`config.mk`:
```
export PLATFORM = ihp-sg13g2
export DESIGN_NAME = keyboard_event_arbiter
export DESIGN_NICKNAME = d
export VERILOG_FILES = /design/src/rtl/keyboard_event_arbiter.sv
export SDC_FILE = /design/constraint.sdc
export NUM_CORES = 1
export LEC_CHECK = 0
export BUFFER_PORTS_ARGS = -buffer_cell sg13g2_buf_2
export CAP_MARGIN = 5
export CELL_PAD_IN_SITES_DETAIL_PLACEMENT = 1
export CELL_PAD_IN_SITES_GLOBAL_PLACEMENT = 1
export CORE_MARGIN = 20
export CORE_UTILIZATION = 50
export CTS_BUF_LIST = sg13g2_buf_4 sg13g2_buf_8
export DETAILED_ROUTE_END_ITERATION = 8
export PLACE_DENSITY_LB_ADDON = 0.1
export SYNTH_ARGS = -nofsm -noshare
export SYNTH_HDL_FRONTEND = slang
export SYNTH_SLANG_ARGS = --single-unit
```
`constraint.sdc`:
```
create_clock -name clk -period 1.79 [get_ports clk]
set_input_delay 0.179 -clock clk [delete_from_list [all_inputs] [get_ports clk]]
set_output_delay 0.179 -clock clk [all_outputs]
set_load 0.005 [all_outputs]
```
`src/rtl/keyboard_event_arbiter.sv`:
```
// keyboard_event_arbiter
// Shares the keyboard-matrix scancode strobe between the live PS/2 key-event
// stream and a host injection port used for typed-text paste. Each injected key
// becomes a paced press/hold/release sequence, optionally wrapped in shift.
// Every trigger, live or injected, respects a minimum spacing of GAP_CYCLES.
//
// state    | meaning
// ---------+-------------------------------------------------------------
// IDLE     | no injection in flight; host may hand over a new key
// SHIFT_DN | waiting for a slot to emit the shift press
// KEY_DN   | waiting for a slot to emit the injected key press
// HOLD     | injected key held down, hold timer running
// KEY_UP   | waiting for a slot to emit the injected key release
// SHIFT_UP | waiting for a slot to emit the shift release

module keyboard_event_arbiter #(
    parameter int unsigned GAP_CYCLES  = 16,
    parameter int unsigned HOLD_CYCLES = 2000000,
    parameter int unsigned CNT_W       = 24,
    parameter logic [6:0]  SHIFT_CODE  = 7'h0f
) (
    input  logic       clk,
    input  logic       reset_n,

    input  logic       live_valid,
    input  logic [6:0] live_scancode,
    input  logic       live_pressed,
    output logic       live_ready,

    input  logic       inj_valid,
    input  logic [6:0] inj_scancode,
    input  logic       inj_shift,
    output logic       inj_ready,
    input  logic       inj_abort,
    output logic       inj_busy,

    output logic [6:0] scancode,
    output logic       pressed,
    output logic       trigger
);

    typedef enum logic [2:0] {
        S_IDLE     = 3'd0,
        S_SHIFT_DN = 3'd1,
        S_KEY_DN   = 3'd2,
        S_HOLD     = 3'd3,
        S_KEY_UP   = 3'd4,
        S_SHIFT_UP = 3'd5
    } state_t;

    localparam logic [CNT_W-1:0] GAP_LOAD  = CNT_W'(GAP_CYCLES - 1);
    localparam logic [CNT_W-1:0] HOLD_LOAD = CNT_W'(HOLD_CYCLES - 1);
    localparam logic [CNT_W-1:0] CNT_ZERO  = '0;
    localparam logic [CNT_W-1:0] CNT_ONE   = CNT_W'(1);

    state_t           state_q,    state_d;
    logic [CNT_W-1:0] gap_q,      gap_d;
    logic [CNT_W-1:0] hold_q,     hold_d;
    logic [6:0]       code_q,     code_d;
    logic             shift_q,    shift_d;
    logic [6:0]       scancode_q, scancode_d;
    logic             pressed_q,  pressed_d;
    logic             trigger_q,  trigger_d;
    logic             busy_q,     busy_d;

    logic emit_ok;
    logic inj_slot;

    // A slot opens once the gap timer has drained and no strobe is in flight;
    // injected emissions only get slots the live stream leaves unused.
    always_comb begin
        emit_ok    = (gap_q == CNT_ZERO) && !trigger_q;
        inj_slot   = emit_ok && !live_valid;
        live_ready = emit_ok;
        inj_ready  = (state_q == S_IDLE) && emit_ok && !live_valid && !inj_abort;
    end

    // Next-state, emission selection and timer update.
    always_comb begin
        state_d    = state_q;
        code_d     = code_q;
        shift_d    = shift_q;
        scancode_d = scancode_q;
        pressed_d  = pressed_q;
        trigger_d  = 1'b0;
        gap_d      = (gap_q != CNT_ZERO) ? gap_q - CNT_ONE : CNT_ZERO;
        hold_d     = (hold_q != CNT_ZERO) ? hold_q - CNT_ONE : CNT_ZERO;

        if (live_valid && emit_ok) begin
            trigger_d  = 1'b1;
            scancode_d = live_scancode;
            pressed_d  = live_pressed;
        end

        unique case (state_q)
            S_IDLE: begin
                if (inj_valid && inj_ready) begin
                    code_d  = inj_scancode;
                    shift_d = inj_shift;
                    state_d = inj_shift ? S_SHIFT_DN : S_KEY_DN;
                end
            end
            S_SHIFT_DN: begin
                if (inj_abort) begin
                    state_d = S_IDLE;
                end else if (inj_slot) begin
                    trigger_d  = 1'b1;
                    scancode_d = SHIFT_CODE;
                    pressed_d  = 1'b1;
                    state_d    = S_KEY_DN;
                end
            end
            S_KEY_DN: begin
                // Shift may already be down, so an abort here still has to
                // release it.
                if (inj_abort) begin
                    state_d = shift_q ? S_SHIFT_UP : S_IDLE;
                end else if (inj_slot) begin
                    trigger_d  = 1'b1;
                    scancode_d = code_q;
                    pressed_d  = 1'b1;
                    hold_d     = HOLD_LOAD;
                    state_d    = S_HOLD;
                end
            end
            S_HOLD: begin
                // Leave as the timer reaches zero so that, with a free slot,
                // the release lands exactly HOLD_CYCLES after the press.
                if (inj_abort || (hold_q <= CNT_ONE)) begin
                    state_d = S_KEY_UP;
                end
            end
            S_KEY_UP: begin
                if (inj_slot) begin
                    trigger_d  = 1'b1;
                    scancode_d = code_q;
                    pressed_d  = 1'b0;
                    state_d    = shift_q ? S_SHIFT_UP : S_IDLE;
                end
            end
            S_SHIFT_UP: begin
                if (inj_slot) begin
                    trigger_d  = 1'b1;
                    scancode_d = SHIFT_CODE;
                    pressed_d  = 1'b0;
                    state_d    = S_IDLE;
                end
            end
            default: begin
                state_d = S_IDLE;
            end
        endcase

        if (trigger_d) begin
            gap_d = GAP_LOAD;
        end

        busy_d = (state_d != S_IDLE);
    end

    // State, timers and registered matrix outputs; reset drops everything
    // without emitting a release since the matrix is reset alongside.
    always_ff @(posedge clk or negedge reset_n) begin
        if (!reset_n) begin
            state_q    <= S_IDLE;
            gap_q      <= CNT_ZERO;
            hold_q     <= CNT_ZERO;
            code_q     <= 7'h00;
            shift_q    <= 1'b0;
            scancode_q <= 7'h00;
            pressed_q  <= 1'b0;
            trigger_q  <= 1'b0;
            busy_q     <= 1'b0;
        end else begin
            state_q    <= state_d;
            gap_q      <= gap_d;
            hold_q     <= hold_d;
            code_q     <= code_d;
            shift_q    <= shift_d;
            scancode_q <= scancode_d;
            pressed_q  <= pressed_d;
            trigger_q  <= trigger_d;
            busy_q     <= busy_d;
        end
    end

    assign scancode = scancode_q;
    assign pressed  = pressed_q;
    assign trigger  = trigger_q;
    assign inj_busy = busy_q;

endmodule
```
==> results of run 1 <==
==> layout by cell type, fill, tap and decap left out, drive strengths merged, types with 3 or more instances in the layout <==
master / count
buf: 91
dfrbpq: 69
inv: 41
o21ai: 37
nor2: 27
nor3: 20
mux2: 19
nand2: 18
nor4: 15
xnor2: 14
nand3: 11
nand4: 10
nor2b: 10
nand2b: 9
xor2: 9
a21oi: 8
nand3b: 7
and2: 7
a22oi: 6
and3: 5
a221oi: 5
or3: 4
or2: 3
or4: 3
==> registers in the layout, summed over array words and instances (netlist names) <==
register	cells
inj_busy	1
code_q	7
hold_q	24
state_q	3
pressed	1
scancode	7
shift_q	1
gap_q	24
trigger	1
==> metrics by stage <==
stage                      util  area [um^2]  TNS [ns]  power, mW
final                     0.592         7380         0       4.25
after global routing      0.592         7380   -0.0455       4.43
after CTS                 0.588         7330         0       4.26
after detailed placement  0.550         6860         0       3.12
after global placement    0.550         6860         0       3.08
after floorplan               -         6540         0       2.93
==> metal layers <==
metal | GRT usage | up-vias | part of all wire | wire length [um]
Metal5 | 0 | - | 0.0027 | 33
Metal4 | 0 | 3 | 0.0076 | 91
Metal3 | 0.116 | 31 | 0.45 | 5390
Metal2 | 0.180 | 1345 | 0.54 | 6490
Metal1 | - | 1484 | - | -
==> worst max-delay path, delay by kind of cell, from the launching register on <==
family / cells / cell delay, ns
buffers and inverters: 2 / 0.23
flip-flops: 1 / 0.20
AND/OR/NAND/NOR: 4 / 0.75
==> worst min-delay path by stage <==
stage | depth (start not counted) | to
2_1_floorplan | 1 | hold_q[23]$_DFF_PN0_
3_3_place_gp | 2 | scancode[4]$_DFF_PN0_
3_5_place_dp | 1 | hold_q[23]$_DFF_PN0_
4_1_cts | 2 | code_q[6]$_DFFE_PN0P_
5_1_grt | 2 | code_q[6]$_DFFE_PN0P_
6_report | 2 | code_q[6]$_DFFE_PN0P_
==> power breakdown <==
group | switching (mW) | internal (mW)
sequential | 0.168 | 2.42
clock | 0.440 | 0.691
combinational | 0.265 | 0.267
total | 0.872 | 3.38
==> synthesized netlist by cell type (10+ instances only) <==
| master | number |
|---|---|
| dfrbpq_1 | 69 |
| nand2_1 | 16 |
| nor3_1 | 17 |
| nand4_1 | 10 |
| nand3_1 | 11 |
| o21ai_1 | 37 |
| mux2_1 | 19 |
| nor2b_1 | 10 |
| nor2_1 | 27 |
| inv_1 | 30 |
| xnor2_1 | 14 |
==> kinds of logic after synthesis <==
| kind of cell | count (synthesis) | synth area share |
|---|---|---|
| AO/OA/AOI/OAI | 57 | 0.0855 |
| XOR/XNOR | 23 | 0.0511 |
| buffers and inverters | 43 | 0.0619 |
| flip-flops | 69 | 0.517 |
| multiplexers | 19 | 0.0528 |
| AND/OR/NAND/NOR | 150 | 0.232 |
==> cell type report <==
class,count,area (um^2),share of cell area
flip-flops and latches,69,3380,0.458
inverters,30,163,0.0221
clock inverters,11,59.9,0.00811
multi-input cells,249,2760,0.373
repair buffers,74,630,0.0853
clock buffers,17,392,0.0531
==> repair_timing <==
action | in CTS | in global routing
pin swaps | 2 | 7
setup buffers | 2 | 5
endpoints found under the hold margin | 0 | 0
resized for setup | 0 | 4
setup endpoints to repair | 1 | 13
==> impl_metrics.csv, run 1 <==
group,metric,value,unit
timing,period_needed,1.69,ns
routing,drcViolationCount,0,
global_route,gr-total-overflow,0,
clock_network,cts_hold_buffers,0,
routing,avgViaCountPerCell,6.36,
synth,synth.distinct_cells,34,
floorplanning,coreArea,12500,um^2
final_layout,num_antenna_cells,0,
floorplanning,io_pins,33,
timing,hold_viol,0,
clock_network,cts_tree,"built",
synth,syn_inst,361,
routing,wl_per_cell,26.7,um
floorplanning,die_x,154,um
run,maxCapViolations,0,
synth,synth_ff_type,"dfrbpq_1",
timing,timing.final.crit_share,0.943,
critical_path,arrival,1.51,ns
clock_network,cts_buffers,17,
synth,synth_fp_nets,382,
floorplanning,nWellTaps,0,
final_layout,final_net_count,462,
critical_path,cp-start-kind,"flop",
critical_path,rrSetupSlack,0.11,ns
synth,synth_area_leaders,"dfrbpq_1 52%, mux2_1 5.3%, o21ai_1 5.1%",
critical_path,crit_chain,"nor4_2, nand4_1, buf_2, nor3_2, and3_1, buf_2",
critical_path,required,1.61,ns
final_layout,final_layout_size_suffix_gt1_frac,0.162,
worst_hold_path,hold_path_class,"primary input to flop",
routing,ant_nets,0,
floorplanning,rows,29,
critical_path,critPathLaunch,"gap_q[7]$_DFF_PN0_",
timing,finClkSkew,0.00464,ns
status,violations,"max-fanout violations",
timing,setup_violations,0,
synth,syn_area,6540,um^2
timing,tightest_slew,0.397,ns
clock_network,cts-root-buf,"buf_4",
global_route,gr-usage-all-layers,0.0721,
clock_network,clk_path_buf_depth,2,
synth,avgSynthCellArea,18.1,um^2
placement,dp.cells,415,
placement,io_buffers,32,
global_route,antenna_found_initial,0,
final_layout,finalNonFillerCells,450,
placement,pre_cts_ws,0.0340,ns
timing,relSlewSlack,0.842,
timing,setup_slack,0.101,ns
timing,timing.fmax,592,MHz
global_route,grt_start_max_net_pins,17,
clock_network,cts.clk_slew.worst_paths,0.03,ns
floorplanning,initial_core_util,0.524,
worst_hold_path,min_from,"inj_scancode[6]",
final_layout,syn_to_final_growth,13.0,%
power_and_ir_drop,leakage,318,nW
clock_network,clock-sinks,69,
critical_path,endpoint_kind,"primary output",
routing,vias,2863,
routing,wirelength,12000,um
floorplanning,dieArea,23800,um^2
critical_path,crit_end,"inj_ready",
critical_path,ff2ff_path_depth,7,
global_route,grt_pass1_vias,3118,
clock_network,clock_latency,0.33,ns
synth,synth_seq_cells,69,
global_route,grt_pass1_wl,19600,um
critical_path,r2r-start,"gap_q[7]$_DFF_PN0_",
routing,drt-pass1-iter-count,4,
synth,ys_seq_area_frac,0.517,
critical_path,critPathMaxFanout,5,
power_and_ir_drop,peakVddDrop,5.73,mV
timing,whs,0.0316,ns
timing,slew_viol_final,0,
critical_path,critPathMaxStageDelay,0.21,ns
synth,yosysTopAreaCellShare,0.517,
critical_path,crit_type,"flop to primary output",
timing,drv_fanout,1,
synth,yosys.area.top_type,"dfrbpq_1",
placement,dp_hpwl,9090,um
critical_path,path_common_cell,"buf_2",
critical_path,r2r_end,"inj_busy$_DFF_PN0_",
floorplanning,die_h,154,um
final_layout,fillerInstances,793,
critical_path,cpMaxStageDelayCell,"nand4_1",
placement,globalplace.congestion,0.486,
routing,drtIter0Drc,122,
clock_network,ctsHtreeMaxLevel,4,
synth,yosysWarnings,1,
power_and_ir_drop,powerDensity,576,nW/um^2
status,status,"finished, violations left",
Power figures use the tool's default switching activity.
==> inputs of run 2 (changes only) <==
- BUFFER_PORTS_ARGS: -buffer_cell sg13g2_buf_2 -> unset
- DONT_BUFFER_PORTS: unset -> 1
==> run 2 against run 1 <==
Against the previous run: the run still ends with max-fanout violations unresolved; largest power group unchanged; clock skew shrank 0.00068 ns; sequential share of layout area grew 1.3 points; worst setup slack gained 0.042 ns; worst hold slack gained 0.0064 ns; non-clock buffer count shrank 29; clock power is essentially flat; final cell count shrank 6.4%; power shrank 1.1%; critical path depth shrank 1; clock-buffer cell count is the same; via count shrank 4.5%; wire length shrank 0.91%; critical endpoint unchanged.
==> impl_metrics.csv, run 2 (synthesis results as in run 1) <==
group,metric,value,unit
status,status,"finished, violations left",
status,violations,"max-fanout violations",
clock_network,cts-root-buf,"buf_4",
clock_network,cts_tree,"built",
power_and_ir_drop,leakage,333,nW
final_layout,finalNonFillerCells,421,
worst_hold_path,hold_path_class,"primary input to flop",
routing,vias,2733,
critical_path,required,1.61,ns
routing,ant_nets,0,
floorplanning,nWellTaps,0,
floorplanning,initial_core_util,0.524,
clock_network,clock_latency,0.34,ns
critical_path,cpMaxStageDelayCell,"dfrbpq_1",
clock_network,cts_buffers,17,
critical_path,cp-start-kind,"flop",
power_and_ir_drop,peakVddDrop,4.30,mV
floorplanning,io_pins,33,
final_layout,syn_to_final_growth,9.86,%
timing,slew_viol_final,0,
final_layout,layout_commonest_cell,"dfrbpq_1",
final_layout,layout_common_cells,"69 x dfrbpq_1, 41 x inv_1, 37 x o21ai_1",
critical_path,critPathMaxFanout,5,
power_and_ir_drop,switchingPower,0.851,mW
power_and_ir_drop,switching_share,0.202,
critical_path,cp.buffers_inverters,1,
timing,timing.fmax,607,MHz
timing,whs,0.0380,ns
timing,period_needed,1.65,ns
power_and_ir_drop,powerDensity,586,nW/um^2
routing,wl_per_cell,28.3,um
timing,tightest_slew,0.343,ns
timing,finClkSkew,0.00395,ns
timing,setup_slack,0.144,ns
floorplanning,dieArea,23800,um^2
routing,wirelength,11900,um
routing,avgViaCountPerCell,6.49,
final_layout,fillerInstances,784,
placement,dp.cells,370,
timing,setup_violations,0,
global_route,gr-usage-all-layers,0.0704,
clock_network,ctsHtreeMaxLevel,4,
global_route,grt_pass1_wl,18800,um
global_route,antenna_found_initial,0,
timing,relSlewSlack,0.863,
global_route,grt_start_max_net_pins,34,
critical_path,arrival,1.47,ns
critical_path,crit_type,"flop to primary output",
placement,globalplace.congestion,0.492,
run,maxCapViolations,0,
timing,hold_viol,0,
placement,post_dp_cell_area,6460,um^2
critical_path,crit_family,"simple AND/OR/NAND/NOR gates",
final_layout,design_area,7180,um^2
timing,tns,0,ns
power_and_ir_drop,p_seq_frac,0.615,
final_layout,final_layout_size_suffix_gt1_frac,0.0831,
floorplanning,die_x,154,um
routing,drtIter0Drc,123,
clock_network,clock-sinks,69,
final_layout,largestRegisters,"gap_q x24, hold_q x24",
placement,dp_hpwl,8050,um
clock_network,cts.clk_slew.worst_paths,0.03,ns
power_and_ir_drop,clockPowerShare,0.270,
global_route,grt_pass1_vias,2931,
power_and_ir_drop,totalPowerFinal,4.21,mW
power_and_ir_drop,intPower,3.35,mW
clock_network,clk_path_buf_depth,2,
critical_path,crit_chain,"nor4_2, nand4_1, buf_1, nor3_2, and3_1",
routing,drt-pass1-iter-count,4,
floorplanning,rows,29,
critical_path,endpoint_kind,"primary output",
final_layout,num_antenna_cells,0,
timing,rsz0062_at_grt,"false",
placement,io_buffers,0,
floorplanning,coreArea,12500,um^2
placement,pre_cts_ws,0.164,ns
floorplanning,die_h,154,um
timing,timing.final.crit_share,0.920,
final_layout,utilization,0.576,
global_route,gr-total-overflow,0,
timing,drv_fanout,1,
routing,drcViolationCount,0,
critical_path,critPathMaxStageDelay,0.21,ns
final_layout,final_net_count,433,
power_and_ir_drop,p_comb_frac,0.116,
==> run 2: timing repair <==
| action | CTS | global route |
|---|---|---|
| endpoints found under the hold margin | 41 | 0 |
| gates resized for setup | 0 | 1 |
| endpoints found under the setup margin | 0 | 7 |
| setup buffers | 0 | 2 |
| hold buffers | 11 | 0 |
==> run 2: layout make-up <==
class,count,area (um^2),share of cell area
timing repair buffer,45,434,0.0604
multi-input combinational,249,2750,0.383
clock buffer,17,392,0.0546
sequential,69,3380,0.471
inverter,30,163,0.0227
clock inverter,11,59.9,0.00834
==> run 2: final timing paths <==
check                                startpoint                    end  slack (ns)  depth (start not counted)
max                          gap_q[4]$_DFF_PN0_              inj_ready        0.14                          5
min                            live_scancode[5]  scancode[5]$_DFF_PN0_        0.04                          3
max reg2reg                  gap_q[4]$_DFF_PN0_     gap_q[2]$_DFF_PN0_        0.18                          7
min reg2reg                hold_q[23]$_DFF_PN0_   hold_q[23]$_DFF_PN0_        0.28                          1
max in group asynchronous               reset_n   hold_q[14]$_DFF_PN0_        0.69                          4
min in group asynchronous               reset_n    gap_q[19]$_DFF_PN0_        0.52                          1
==> run 2: power groups by stage <==
stage	combinational, mW	clock (mW)	sequential (mW)
3_5_place_dp	0.443	0	2.61
5_1_grt	0.558	1.22	2.62
2_1_floorplan	0.375	0	2.56
4_1_cts	0.485	1.16	2.59
6_report	0.487	1.13	2.58
3_3_place_gp	0.427	0	2.60
==> run 2: worst register-to-register path, stage by stage, from the launching register on <==
cell      delay [ns]
dfrbpq_1        0.21
nor4_2          0.21
nand4_1         0.21
buf_1           0.16
nor4_2          0.21
and2_1          0.24
buf_2           0.16
o21ai_1         0.08
==> run 2: layer usage <==
metal   part of all wire  vias to the layer above  wire, um  global-route usage
Metal2              0.52                     1269      6130               0.175
Metal5                 0                        -         0                   0
Metal4             0.020                        0       240                   0
Metal3              0.46                       32      5530               0.114
Metal1                 -                     1432         -                   -
